File: src/rtl/ram_image_loader.sv
// Image RAM loader: writes a byte stream into the image RAM from address 0 and
// hands the RAM port to the display fetcher on every cycle that carries no write.
module ram_image_loader #(
    parameter int unsigned AddressWidth = 14,
    parameter int unsigned DataWidth    = 8,
    parameter int unsigned ImagePixels  = 2 ** AddressWidth
) (
    input  logic                    clk,
    input  logic                    rstn,
    input  logic                    start,
    input  logic [DataWidth-1:0]    in_data,
    input  logic                    in_valid,
    output logic                    in_ready,
    input  logic [AddressWidth-1:0] disp_addr,
    output logic                    disp_stall,
    output logic                    ram_rw,
    output logic [AddressWidth-1:0] ram_addr,
    output logic [DataWidth-1:0]    ram_data,
    output logic                    busy,
    output logic                    done,
    output logic [15:0]             checksum
);

    localparam int unsigned CountWidth = AddressWidth + 1;
    localparam int unsigned SumWidth   = 16;
    localparam logic [CountWidth-1:0] LastCount = CountWidth'(ImagePixels - 1);

    typedef enum logic [1:0] {
        IDLE = 2'd0,
        LOAD = 2'd1,
        DONE = 2'd2
    } state_e;

    state_e                  state_q, state_d;
    logic                    wr_en_q, wr_en_d;
    logic [AddressWidth-1:0] wr_addr_q, wr_addr_d;
    logic [DataWidth-1:0]    wr_data_q, wr_data_d;
    logic [CountWidth-1:0]   count_q, count_d;
    logic [SumWidth-1:0]     checksum_q, checksum_d;
    logic                    xfer;

    // State and write-path registers; reset drops any pending write.
    always_ff @(posedge clk) begin
        if (!rstn) begin
            state_q    <= IDLE;
            wr_en_q    <= 1'b0;
            wr_addr_q  <= '0;
            wr_data_q  <= '0;
            count_q    <= '0;
            checksum_q <= '0;
        end else begin
            state_q    <= state_d;
            wr_en_q    <= wr_en_d;
            wr_addr_q  <= wr_addr_d;
            wr_data_q  <= wr_data_d;
            count_q    <= count_d;
            checksum_q <= checksum_d;
        end
    end

    // Next-state and write-path logic.
    always_comb begin
        state_d    = state_q;
        wr_en_d    = 1'b0;
        wr_addr_d  = wr_addr_q;
        wr_data_d  = wr_data_q;
        count_d    = count_q;
        checksum_d = checksum_q;
        xfer       = 1'b0;
        unique case (state_q)
            IDLE: begin
                if (start) begin
                    state_d    = LOAD;
                    count_d    = '0;
                    checksum_d = '0;
                end
            end
            LOAD: begin
                xfer = in_valid;
                if (xfer) begin
                    wr_en_d    = 1'b1;
                    wr_addr_d  = count_q[AddressWidth-1:0];
                    wr_data_d  = in_data;
                    count_d    = count_q + CountWidth'(1);
                    checksum_d = checksum_q + SumWidth'(in_data);
                    if (count_q == LastCount) begin
                        state_d = DONE;
                    end
                end
            end
            DONE: begin
                state_d = IDLE;
            end
            default: begin
                state_d = IDLE;
            end
        endcase
    end

    // A pending write owns the RAM port; otherwise the display address passes through.
    assign in_ready   = (state_q == LOAD);
    assign busy       = (state_q == LOAD);
    assign done       = (state_q == DONE);
    assign ram_rw     = ~wr_en_q;
    assign ram_addr   = wr_en_q ? wr_addr_q : disp_addr;
    assign ram_data   = wr_data_q;
    assign disp_stall = wr_en_q;
    assign checksum   = checksum_q;

endmodule

File: config.mk
export PLATFORM = ihp-sg13g2
export DESIGN_NAME = ram_image_loader
export DESIGN_NICKNAME = d
export VERILOG_FILES = /design/src/rtl/ram_image_loader.sv
export SDC_FILE = /design/constraint.sdc
export NUM_CORES = 1
export LEC_CHECK = 0
export ABC_AREA = 1
export BUFFER_PORTS_ARGS = -buffer_cell sg13g2_buf_2
export CAP_MARGIN = 0
export CORE_ASPECT_RATIO = 1.1
export CORE_MARGIN = 22
export CORE_UTILIZATION = 49
export CTS_CLUSTER_SIZE = 6
export DETAILED_ROUTE_END_ITERATION = 8
export GPL_TIMING_DRIVEN = 0
export PLACE_DENSITY = 0.75
export SLEW_MARGIN = 25
export SYNTH_ARGS = -nofsm -noshare
export SYNTH_HDL_FRONTEND = slang
export SYNTH_SLANG_ARGS = --single-unit
export TNS_END_PERCENT = 1
File: constraint.sdc
create_clock -name clk -period 1.6 [get_ports clk]
set_input_delay 0.24 -clock clk [delete_from_list [all_inputs] [get_ports clk]]
set_output_delay 0.24 -clock clk [all_outputs]
set_load 0.01 [all_outputs]
==> metrics.md, run 1 <==
| Metric | Value |
|---|---|
| Status | complete, but fails checks |
| Failing checks | setup timing |
| Dominant cell by count in the synthesized netlist | dfrbpq_1 |
| Top-area cell type share of the netlist area | 52.6% |
| Ant. Diodes | 0 |
| Leakage power | 239 nW |
| DR iter-0 viols | 162 |
| # rows | 28 |
| Share of layout cells above drive strength 1 | 19.7% |
| Pre-Repair DR Iteration Count | 4 |
| Area grow syn2layout | 38.2% |
| Final period util | 119% |
| Vias in the first global route | 3,119 |
| H-tree level count | 3 |
| Root Buffer | buf_4 |
| Avg WL per Cell | 23.5 um |
| Final HPWL DP | 8880 um |
| Layout net count | 608 |
| Combinational share of power | 11.1% |
| Drt via density | 5.50 |
| Tightest Hold Check Type | input pin to flip-flop |
| Post-layout min period | 1.91 ns |
| Max-fanout violation count | 0 |
| Residual DRC | 0 |
| Crit-path max FO | 4 |
| Synthesized flop and latch total | 56 |
| Total grt overflow | 0 |
| Fin area | 7210 um^2 |
| Commonest cells in the netlist | dfrbpq_1 (56), inv_1 (48), nand2_1 (40) |
| CTS Sinks | 56 |
| Final slew viol count | 0 |
| Synth top area cells | dfrbpq_1 (53%), a21oi_1 (6.8%), o21ai_1 (6.1%) |
| Cells after Synth | 345 |
| I/O pins | 69 |
| Cell area after synthesis | 5210 um^2 |
| Switching Power | 0.509 mW |
| Final Non-Filler Cells | 580 |
| Area after DPL | 6310 um^2 |
| CP Capture Type | flip-flop |
| Die Y | 152 um |
| Clock share of power | 18.6% |
| Sw Ratio | 18.2% |
| Startpoint Class | flip-flop |
| Critical-path cell with the highest stage delay | dfrbpq_2 |
| CTS tree | built |
| Slew HR | 84.9% |
| Yosys cell types | 20 |
| Register area share after synthesis | 52.6% |
| Total Power | 2.79 mW |
| Area leader, netlist | dfrbpq_1 |
| Cts bufs inserted | 9 |
| Clock latency on the worst-skew pair | 0.25 ns |
| Die ar. | 21,700 um^2 |
| Die W | 142 um |
| Final worst slack | -0.307 ns |
| Avg Cell Area, Syn | 15.1 um^2 |
| Pwr dens | 388 nW/um^2 |
| CTS clk-pin slew, worst paths | 0.06 ns |
| CP Cell Sequence | nor2_2 > o21ai_1 > nand2_2 > nand2_2 > nand2_2 > nand2_2 > nand2_2 > nand2_2 > nand2_2 > buf_1 > buf_1 > buf_1 > buf_1 > buf_1 > buf_1 > buf_1 > buf_1 > buf_1 > buf_2 > a21oi_2 > nand3b_1 > o21ai_1 |
| Crit path kind | flip-flop to flip-flop |
| Post-Place Cells | 479 |
| Largest net degree at the start of global routing | 9 |
| Max IR drop VDD | 4.26 mV |
| CP max stage delay | 0.22 ns |
| Initial Util | 50.3% |
| Required @ worst endpoint | 1.73 ns |
| Worst slack, placed | -0.445 ns |
| Total GRT Usage | 8.78% |
| WL Metal2 | 7310 um |
| Worst-Margin Slew | 0.378 ns |
| Final setup fails | 11 |
| Routed WL | 13,600 um |
| Length of routed Metal4 wiring | 1260 um |
| Cell mode on critical path | buf_1 |
| Uppermost routed layer | Metal4 |
| First-pass GRT wire length | 21,000 um |
| Sequential share of power | 70.3% |
| RSZ-0062 raised after global routing | yes |
| Vias | 3,192 |
| Metal3 WL | 5060 um |
| Port-buffer cells | 67 |
| GPL Wtd Cong | 0.516 |
| Max Cap Viol | 0 |
| N_taps | 0 |
| Antenna-violating nets left | 0 |
| YS warnings | 1 |
| Filler cells | 481 |
| Fmax | 0.524 GHz |
| Hold Violations, Final | 0 |
| Initial antenna violation count | 0 |
| Max Clock Skew | 0.0109 ns |
| CORE AREA | 10,400 um^2 |
| Clk buf depth | 2 |
| Critical Path AT | 2.03 ns |
| P_int | 2.28 mW |
| Most used flip-flop cell after synthesis | dfrbpq_1 |
## critical path: cells and delay by family, from the launching register on
kind / cells / cell delay (ns)
buffers and inverters: 10 / 0.67
and+or+nand+nor: 9 / 0.60
AOI/OAI and AO/OA: 3 / 0.29
DFF: 1 / 0.22
## cell families after synthesis
logic type | Yosys count | share of synthesized area (%)
muxes | 12 | 4.18
xor gates and xnor gates | 6 | 1.67
other | 1 | 0.139
AOI/OAI and AO/OA | 75 | 13.1
DFF | 56 | 52.6
buffers and inverters | 62 | 6.96
and+or+nand+nor | 133 | 21.4
## sequential cells by signal (all words and copies together) (netlist names)
register and flops:
count_q 15, wr_addr_q 14, checksum 16, state_q 2, ram_data 8, disp_stall 1
## stage by stage
stage	setup TNS (ns)	utilization, %	hold WS, ns
2_1_floorplan	-0.205	-	0.266
3_3_place_gp	-1.41	60.0	0.274
3_5_place_dp	-1.91	60.9	0.280
4_1_cts	-1.19	69.2	0.182
5_1_grt	-4.12	69.6	0.187
6_report	-2.47	69.6	0.208
## what timing repair did
| action | CTS | global route |
|---|---|---|
| gates resized for setup | 6 | 23 |
| pin swaps | 9 | 10 |
| cloned | 0 | 0 |
| setup endpoints to repair | 8 | 27 |
| setup buffers | 99 | 9 |
| hold buffers | 0 | 0 |
## final cells by class
class | count | area, um^2 | share of cell area, %
tie | 56 | 406 | 5.64
inverter | 48 | 261 | 3.62
multi-input combinational | 226 | 2140 | 29.7
buffer | 14 | 103 | 1.43
clock buffer | 9 | 131 | 1.81
sequential | 56 | 2750 | 38.1
timing repair buffer | 171 | 1420 | 19.7
## power groups by stage
| stage | clock (mW) | sequential (mW) | combinational [mW] |
|---|---|---|---|
| detailed placement | 0 | 1.99 | 0.236 |
| CTS | 0.520 | 1.96 | 0.282 |
| global route | 0.579 | 1.96 | 0.340 |
| global placement | 0 | 1.99 | 0.222 |
| floorplan | 0 | 1.99 | 0.129 |
| finish | 0.519 | 1.96 | 0.310 |
## placed cells by master, fill, tap and decap left out
cell type	instances
buf_1	102
nand2_1	38
o21ai_1	35
nor3_2	1
tiehi	56
mux2_1	12
nor2_1	33
nor3_1	15
a21oi_1	38
nor4_2	1
nand2b_1	4
a22oi_1	1
inv_1	48
nor2b_2	1
nor4_1	2
xor2_1	6
buf_4	9
buf_2	81
nor2_2	3
buf_8	2
nand4_1	4
nand2_2	12
dfrbpq_2	3
nor2b_1	2
nand3_1	15
nand3b_1	2
dfrbpq_1	53
a21oi_2	1
## worst paths after layout
path / from / to / slack, ns / cells after the start
max: checksum[1] / checksum[6] / -0.31 / 22
min reg2reg: ram_data[4] / ram_data[4] / 0.29 / 2
max reg2reg: checksum[1] / checksum[6] / -0.31 / 22
min: in_data[5] / ram_data[5] / 0.21 / 3
## layer usage
| layer | vias to the layer above | GRT usage [%] |
|---|---|---|
| Metal5 | - | 0 |
| Metal4 | 0 | 0.993 |
| Metal3 | 189 | 11.0 |
| Metal2 | 1415 | 24.8 |
| Metal1 | 1588 | - |
(Power assumes the default switching activity.)
==> run 2, diff against run 1 <==
--- a/config.mk
+++ b/config.mk
@@ -15,6 +15,7 @@
 export DETAILED_ROUTE_END_ITERATION = 8
 export GPL_TIMING_DRIVEN = 0
 export PLACE_DENSITY = 0.75
+export SETUP_SLACK_MARGIN = 0.15
 export SLEW_MARGIN = 25
 export SYNTH_ARGS = -nofsm -noshare
 export SYNTH_HDL_FRONTEND = slang
==> run 2 against run 1 <==
The run still ends with setup timing unresolved. Non-clock buffer count fell by 18. Clock power fell by 2%. Power fell by 0.98%. Largest cell class unchanged. Combinational power fell by 6%. Register-to-register slack got worse by 0.18 ns. Critical path type unchanged. Routed wire length fell by 6.3%. Cell area fell by 1.7%. Sequential cell count did not move. Highest routed layer unchanged. Hold slack got worse by 0.0050 ns.
==> metrics.md, run 2 (synthesis gave the netlist of run 1 again) <==
| Metric | Value |
|---|---|
| # rows | 28 (unchanged) |
| Sw Ratio | 17.7% (-0.55 points) |
| Clk buf depth | 2 (unchanged) |
| Sequential share of power | 71.1% (+0.8 points) |
| Share of layout cells above drive strength 1 | 22.2% (+2.6 points) |
| Die Y | 152 um (unchanged) |
| Switching Power | 0.489 mW (-4.0%) |
| Largest net degree at the start of global routing | 9 (unchanged) |
| Metal3 WL | 4740 um (-6.2%) |
| Worst-Margin Slew | 0.370 ns (-0.00850 ns) |
| Most frequent cells in the layout | buf_1 (83), buf_2 (82), tiehi (56) |
| First-pass GRT wire length | 19,300 um (-7.9%) |
| Initial antenna violation count | 0 (unchanged) |
| Root Buffer | buf_4 |
| Hold Violations, Final | 0 (unchanged) |
| Required @ worst endpoint | 1.72 ns (about the same) |
| Post-Place Cells | 479 (unchanged) |
| Final worst slack | -0.486 ns (-0.179 ns) |
| Final Core Density | 68.4% (-1.2 points) |
| Max FFs per register | 16 (unchanged) |
| Final period util | 130% (+11 points) |
| CTS clk-pin slew, worst paths | 0.06 ns (about the same) |
| Most common library cell in the layout ignoring fill and taps | buf_1 |
| Area grow syn2layout | 35.9% |
| Clock share of power | 18.4% (-0.2 points) |
| Clock latency on the worst-skew pair | 0.23 ns (-0.02 ns) |
| Layout net count | 590 (-3.0%) |
| Combinational share of power | 10.6% (-0.5 points) |
| Final HPWL DP | 8880 um (unchanged) |
| Max IR drop VDD | 5.80 mV (+36%) |
| Fmax | 0.479 GHz (-8.6%) |
| Post-layout min period | 2.09 ns (+0.179 ns) |
| CORE AREA | 10,400 um^2 (unchanged) |
| Tightest Hold Check Type | input pin to flip-flop |
| WL Metal2 | 7170 um (-2.0%) |
| GPL Wtd Cong | 0.516 (unchanged) |
| Crit-path max FO | 4 (unchanged) |
| Max Cap Viol | 0 (unchanged) |
| Final setup fails | 9 (-2) |
| Vias in the first global route | 2,902 (-7.0%) |
| Ant. Diodes | 0 (unchanged) |
| Crit path kind | flip-flop to flip-flop |
| P_int | 2.28 mW (-0.32%) |
| Vias | 3,015 (-5.5%) |
| Drt via density | 5.36 (-2.5%) |
| Antenna-violating nets left | 0 (unchanged) |
| Avg WL per Cell | 22.7 um (-3.3%) |
| Slew HR | 85.2% (+0.34 points) |
| Final slew viol count | 0 (unchanged) |
| Die W | 142 um (unchanged) |
| Max-fanout violation count | 0 (unchanged) |
| Total GRT Usage | 8.10% (-0.68 points) |
| CP Capture Type | flip-flop |
| Startpoint Class | flip-flop |
| Total Power | 2.77 mW (-0.98%) |
| Area after DPL | 6310 um^2 (unchanged) |
| H-tree level count | 3 (unchanged) |
| Failing checks | setup timing |
| Max Clock Skew | 0.00535 ns (-0.00551 ns) |
| Final Non-Filler Cells | 562 (-3.1%) |
| Total grt overflow | 0 (unchanged) |
| N_taps | 0 (unchanged) |
| Die ar. | 21,700 um^2 (unchanged) |
| CTS tree | built |
| Port-buffer cells | 67 (unchanged) |
| Setup Total Neg Slack | -2.18 ns (+0.293 ns) |
| Pwr dens | 390 nW/um^2 (+0.69%) |
| RSZ-0062 raised after global routing | yes |
| Cts bufs inserted | 9 (unchanged) |
| Leakage power | 243 nW (+1.6%) |
| Status | complete, but fails checks |
| DR iter-0 viols | 158 (-2.5%) |
| Critical Path AT | 2.21 ns (+0.18 ns) |
| I/O pins | 69 (unchanged) |
| Length of routed Metal4 wiring | 854 um (-32%) |
| Routed WL | 12,800 um (-6.3%) |
| Pre-Repair DR Iteration Count | 5 (+1) |
| Initial Util | 50.3% (unchanged) |
| Fin area | 7090 um^2 (-1.7%) |
| Residual DRC | 0 (unchanged) |
| CTS Sinks | 56 (unchanged) |
-- run 2: worst paths after layout --
path               startpoint           to  slack (ns)  cells past startpoint
setup / recovery  checksum[1]  checksum[2]       -0.49                     24
hold / removal     in_data[5]  ram_data[5]        0.20                      3
setup reg to reg  checksum[1]  checksum[2]       -0.49                     24
hold reg to reg   ram_data[4]  ram_data[4]        0.30                      2
-- run 2: repair_timing --
item	CTS	global route
cloned	0	0
pin swaps	12	17
setup endpoints to repair	18	29
setup buffers	70	4
hold buffers	0	0
resized for setup	17	24
-- run 2: stage by stage --
stage	hold slack (ns)	worst slack, ns
6_report	0.203	-0.486
5_1_grt	0.191	-0.570
4_1_cts	0.182	-0.200
3_5_place_dp	0.280	-0.445
3_3_place_gp	0.274	-0.361
2_1_floorplan	0.266	-0.0947
-- run 2: power groups by stage --
stage | logic [mW] | registers, mW | clock network [mW]
5_1_grt | 0.320 | 1.96 | 0.570
3_5_place_dp | 0.236 | 1.99 | 0
2_1_floorplan | 0.129 | 1.99 | 0
4_1_cts | 0.268 | 1.96 | 0.520
6_report | 0.292 | 1.97 | 0.508
3_3_place_gp | 0.222 | 1.99 | 0
-- run 2: per-layer routing --
layer | share of wire, % | GRT usage [%] | up-vias
Metal1 | - | - | 1554
Metal2 | 56 | 22.7 | 1323
Metal5 | 0 | 0 | -
Metal3 | 37 | 10.5 | 138
Metal4 | 6.7 | 0.655 | 0
-- run 2: cell type report --
cell class	instances	area [um^2]
Sequential cell	56	2750
Timing Repair Buffer	153	1270
Fill cell	495	3270
Tie cell	56	406
Multi-Input combinational cell	226	2150
Inverter	48	274
Clock buffer	9	131
Buffer	14	109
-- run 2: worst max-delay path, stage by stage (launching register included) --
cell and delay [ns]:
dfrbpq_2 0.22, nor2_2 0.05, o21ai_1 0.16, nand2_2 0.10, buf_1 0.08, buf_1 0.06, buf_1 0.07, buf_1 0.06
buf_2 0.07, buf_2 0.08, buf_2 0.07, buf_1 0.06, buf_1 0.06, buf_1 0.06, buf_1 0.07, buf_2 0.08
buf_2 0.08, buf_2 0.07, buf_1 0.06, buf_1 0.06, buf_1 0.07, buf_1 0.08, buf_1 0.08, nand2_2 0.03
o21ai_1 0.07
==> run 3, diff against run 2 <==
--- a/config.mk
+++ b/config.mk
@@ -20,4 +20,4 @@
 export SYNTH_ARGS = -nofsm -noshare
 export SYNTH_HDL_FRONTEND = slang
 export SYNTH_SLANG_ARGS = --single-unit
-export TNS_END_PERCENT = 1
+export TNS_END_PERCENT = 100
==> run 3 against run 2 <==
The flow still finishes with violations (setup timing). Non-clock buffer count up 23. Sequential power about the same. Cell count increased by 4.1%. Worst setup slack better by 0.096 ns. Via count rose by 6.6%. Sequential cell count did not move. Combinational power decreased by 2%. Sequential share of layout area fell by 1.1 points. Count of clock-buffer cells in the layout did not move. First-iteration DRC count rose by 33%. Clock skew is 0.0013 ns higher. Global-route usage grew 0.12 points.
==> metrics.md, run 3 (synthesis gave the netlist of run 1 again) <==
| Metric | Value |
|---|---|
| Status | complete, but fails checks |
| Failing checks | setup timing |
| Clock latency on the worst-skew pair | 0.24 ns (about the same) |
| WL Metal2 | 7200 um (+0.42%) |
| Sequential Area | 2750 um^2 (unchanged) |
| GPL Wtd Cong | 0.521 (+0.87%) |
| Hold Violations, Final | 0 (unchanged) |
| Length of routed Metal4 wiring | 1190 um (+39%) |
| Fmax | 0.502 GHz (+4.8%) |
| Clk buf depth | 2 (unchanged) |
| Tightest Hold Check Type | input pin to flip-flop |
| Ant. Diodes | 0 (unchanged) |
| Total GRT Usage | 8.21% (+0.12 points) |
| Initial Util | 50.3% (unchanged) |
| N_taps | 0 (unchanged) |
| CORE AREA | 10,400 um^2 (unchanged) |
| DR iter-0 viols | 210 (+33%) |
| Max IR drop VDD | 3.79 mV (-35%) |
| Leakage power | 233 nW (-4.4%) |
| Final HPWL DP | 8790 um (-0.97%) |
| Metal3 WL | 4960 um (+4.6%) |
| CTS tree | built |
| Required @ worst endpoint | 1.72 ns (about the same) |
| Final slew viol count | 0 (unchanged) |
| Area grow syn2layout | 39.9% |
| Avg WL per Cell | 22.8 um (+0.44%) |
| Max-fanout violation count | 0 (unchanged) |
| Final setup fails | 13 (+4) |
| Most frequent cells in the layout | buf_1 (105), buf_2 (84), tiehi (56) |
| CP Capture Type | flip-flop |
| Die Y | 152 um (unchanged) |
| Final period util | 124% (-6.0 points) |
| Slew HR | 87.3% (+2.0 points) |
| # rows | 28 (unchanged) |
| Port-buffer cells | 67 (unchanged) |
| Routed WL | 13,300 um (+4.6%) |
| H-tree level count | 3 (unchanged) |
| Max Cap Viol | 0 (unchanged) |
| Die W | 142 um (unchanged) |
| Reg2Reg Setup Slack | -0.39 ns (+0.10 ns) |
| Vias | 3,214 (+6.6%) |
| Worst-Margin Slew | 0.319 ns (-0.0505 ns) |
| Cts bufs inserted | 9 (unchanged) |
| I/O pins | 69 (unchanged) |
| Critical Path AT | 2.11 ns (-0.10 ns) |
| Max FFs per register | 16 (unchanged) |
| Root Buffer | buf_4 |
| # hold bufs at CTS | 0 (unchanged) |
| Footprint of the multi-input gates | 2180 um^2 (+1.2%) |
| Die ar. | 21,700 um^2 (unchanged) |
| Residual DRC | 0 (unchanged) |
| Layout net count | 613 (+3.9%) |
| Initial antenna violation count | 0 (unchanged) |
| Total Power | 2.76 mW (-0.36%) |
| Largest net degree at the start of global routing | 9 (unchanged) |
| Pre-Repair DR Iteration Count | 4 (-1) |
| Drt via density | 5.49 (+2.4%) |
| Post-layout min period | 1.99 ns (-0.0959 ns) |
| First-pass GRT wire length | 19,800 um (+2.1%) |
| Most common library cell in the layout ignoring fill and taps | buf_1 |
| Antenna-violating nets left | 0 (unchanged) |
| Crit path kind | flip-flop to flip-flop |
| Vias in the first global route | 3,049 (+5.1%) |
| Setup Total Neg Slack | -3.51 ns (-1.33 ns) |
| Startpoint Class | flip-flop |
| CTS Sinks | 56 (unchanged) |
| Crit-path max FO | 2 (-2) |
| Filler cells | 484 (-2.2%) |
| RSZ-0062 raised after global routing | yes |
| Share of layout cells above drive strength 1 | 22.9% (+0.66 points) |
| Final worst slack | -0.390 ns (+0.0959 ns) |
| Max Clock Skew | 0.00661 ns (+0.00126 ns) |
| CTS clk-pin slew, worst paths | 0.05 ns (about the same) |
| Pwr dens | 378 nW/um^2 (-3.2%) |
| Total grt overflow | 0 (unchanged) |
## run 3: cell types whose count changed in the layout (fill, tap and decap cells not counted), sizes merged
cell  before  now
buf      176  199
## run 3: layer usage
metal   track usage [%]  share of wire (%)
Metal2             22.6                 54
Metal5                0             0.0075
Metal3             10.8                 37
Metal4            0.824                8.9
## run 3: area by class of cell
| cell class | instances | share of cell area (%) |
|---|---|---|
| tie cells | 56 | 5.57 |
| plain buffers | 14 | 1.42 |
| repair buffers | 176 | 19.8 |
| clock buffers | 9 | 1.79 |
| inverters | 48 | 3.88 |
| flip-flops and latches | 56 | 37.7 |
| multi-input cells | 226 | 29.8 |
## run 3: final timing paths
kind,to,from,cells after the start
setup reg to reg,checksum[3],checksum[0],23
hold reg to reg,ram_data[1],ram_data[1],2
hold / removal,state_q[0],start,3
setup / recovery,checksum[3],checksum[0],23
## run 3: metrics by stage
| stage | worst slack [ns] | instances | area, um^2 | util [%] | hold slack, ns |
|---|---|---|---|---|---|
| after global routing | -0.512 | 585 | 7300 | 70.4 | 0.195 |
| final | -0.390 | 585 | 7300 | 70.4 | 0.210 |
| after floorplan | -0.0947 | 400 | 5610 | - | 0.266 |
| after global placement | -0.369 | 467 | 6220 | 60.0 | 0.274 |
| after detailed placement | -0.448 | 479 | 6310 | 60.9 | 0.278 |
| after CTS | -0.169 | 570 | 7080 | 68.3 | 0.192 |
## run 3: power by group
group / switching, mW / internal [mW]
Combinational: 0.167 / 0.120
Clock: 0.296 / 0.208
Sequential: 0.0201 / 1.94
## run 3: what timing repair did
item                       4_1_cts  5_1_grt
gates resized for setup         15       34
setup endpoints to repair       19       28
setup buffers                   82       15
pin swaps                       16       19
## run 3: worst max-delay path, cell delays in order (launching register included)
cell and delay (ns):
dfrbpq_2 0.20, nand2_2 0.05, o21ai_1 0.18, nand2_2 0.09, nand2_2 0.05, nand2_2 0.06, buf_2 0.09, buf_2 0.07
buf_2 0.07, buf_1 0.07, buf_1 0.07, buf_1 0.07, buf_1 0.07, buf_1 0.07, buf_1 0.07, buf_1 0.06
buf_1 0.06, buf_2 0.07, buf_2 0.07, buf_2 0.07, buf_1 0.07, buf_1 0.07, nand2_2 0.03, o21ai_1 0.07
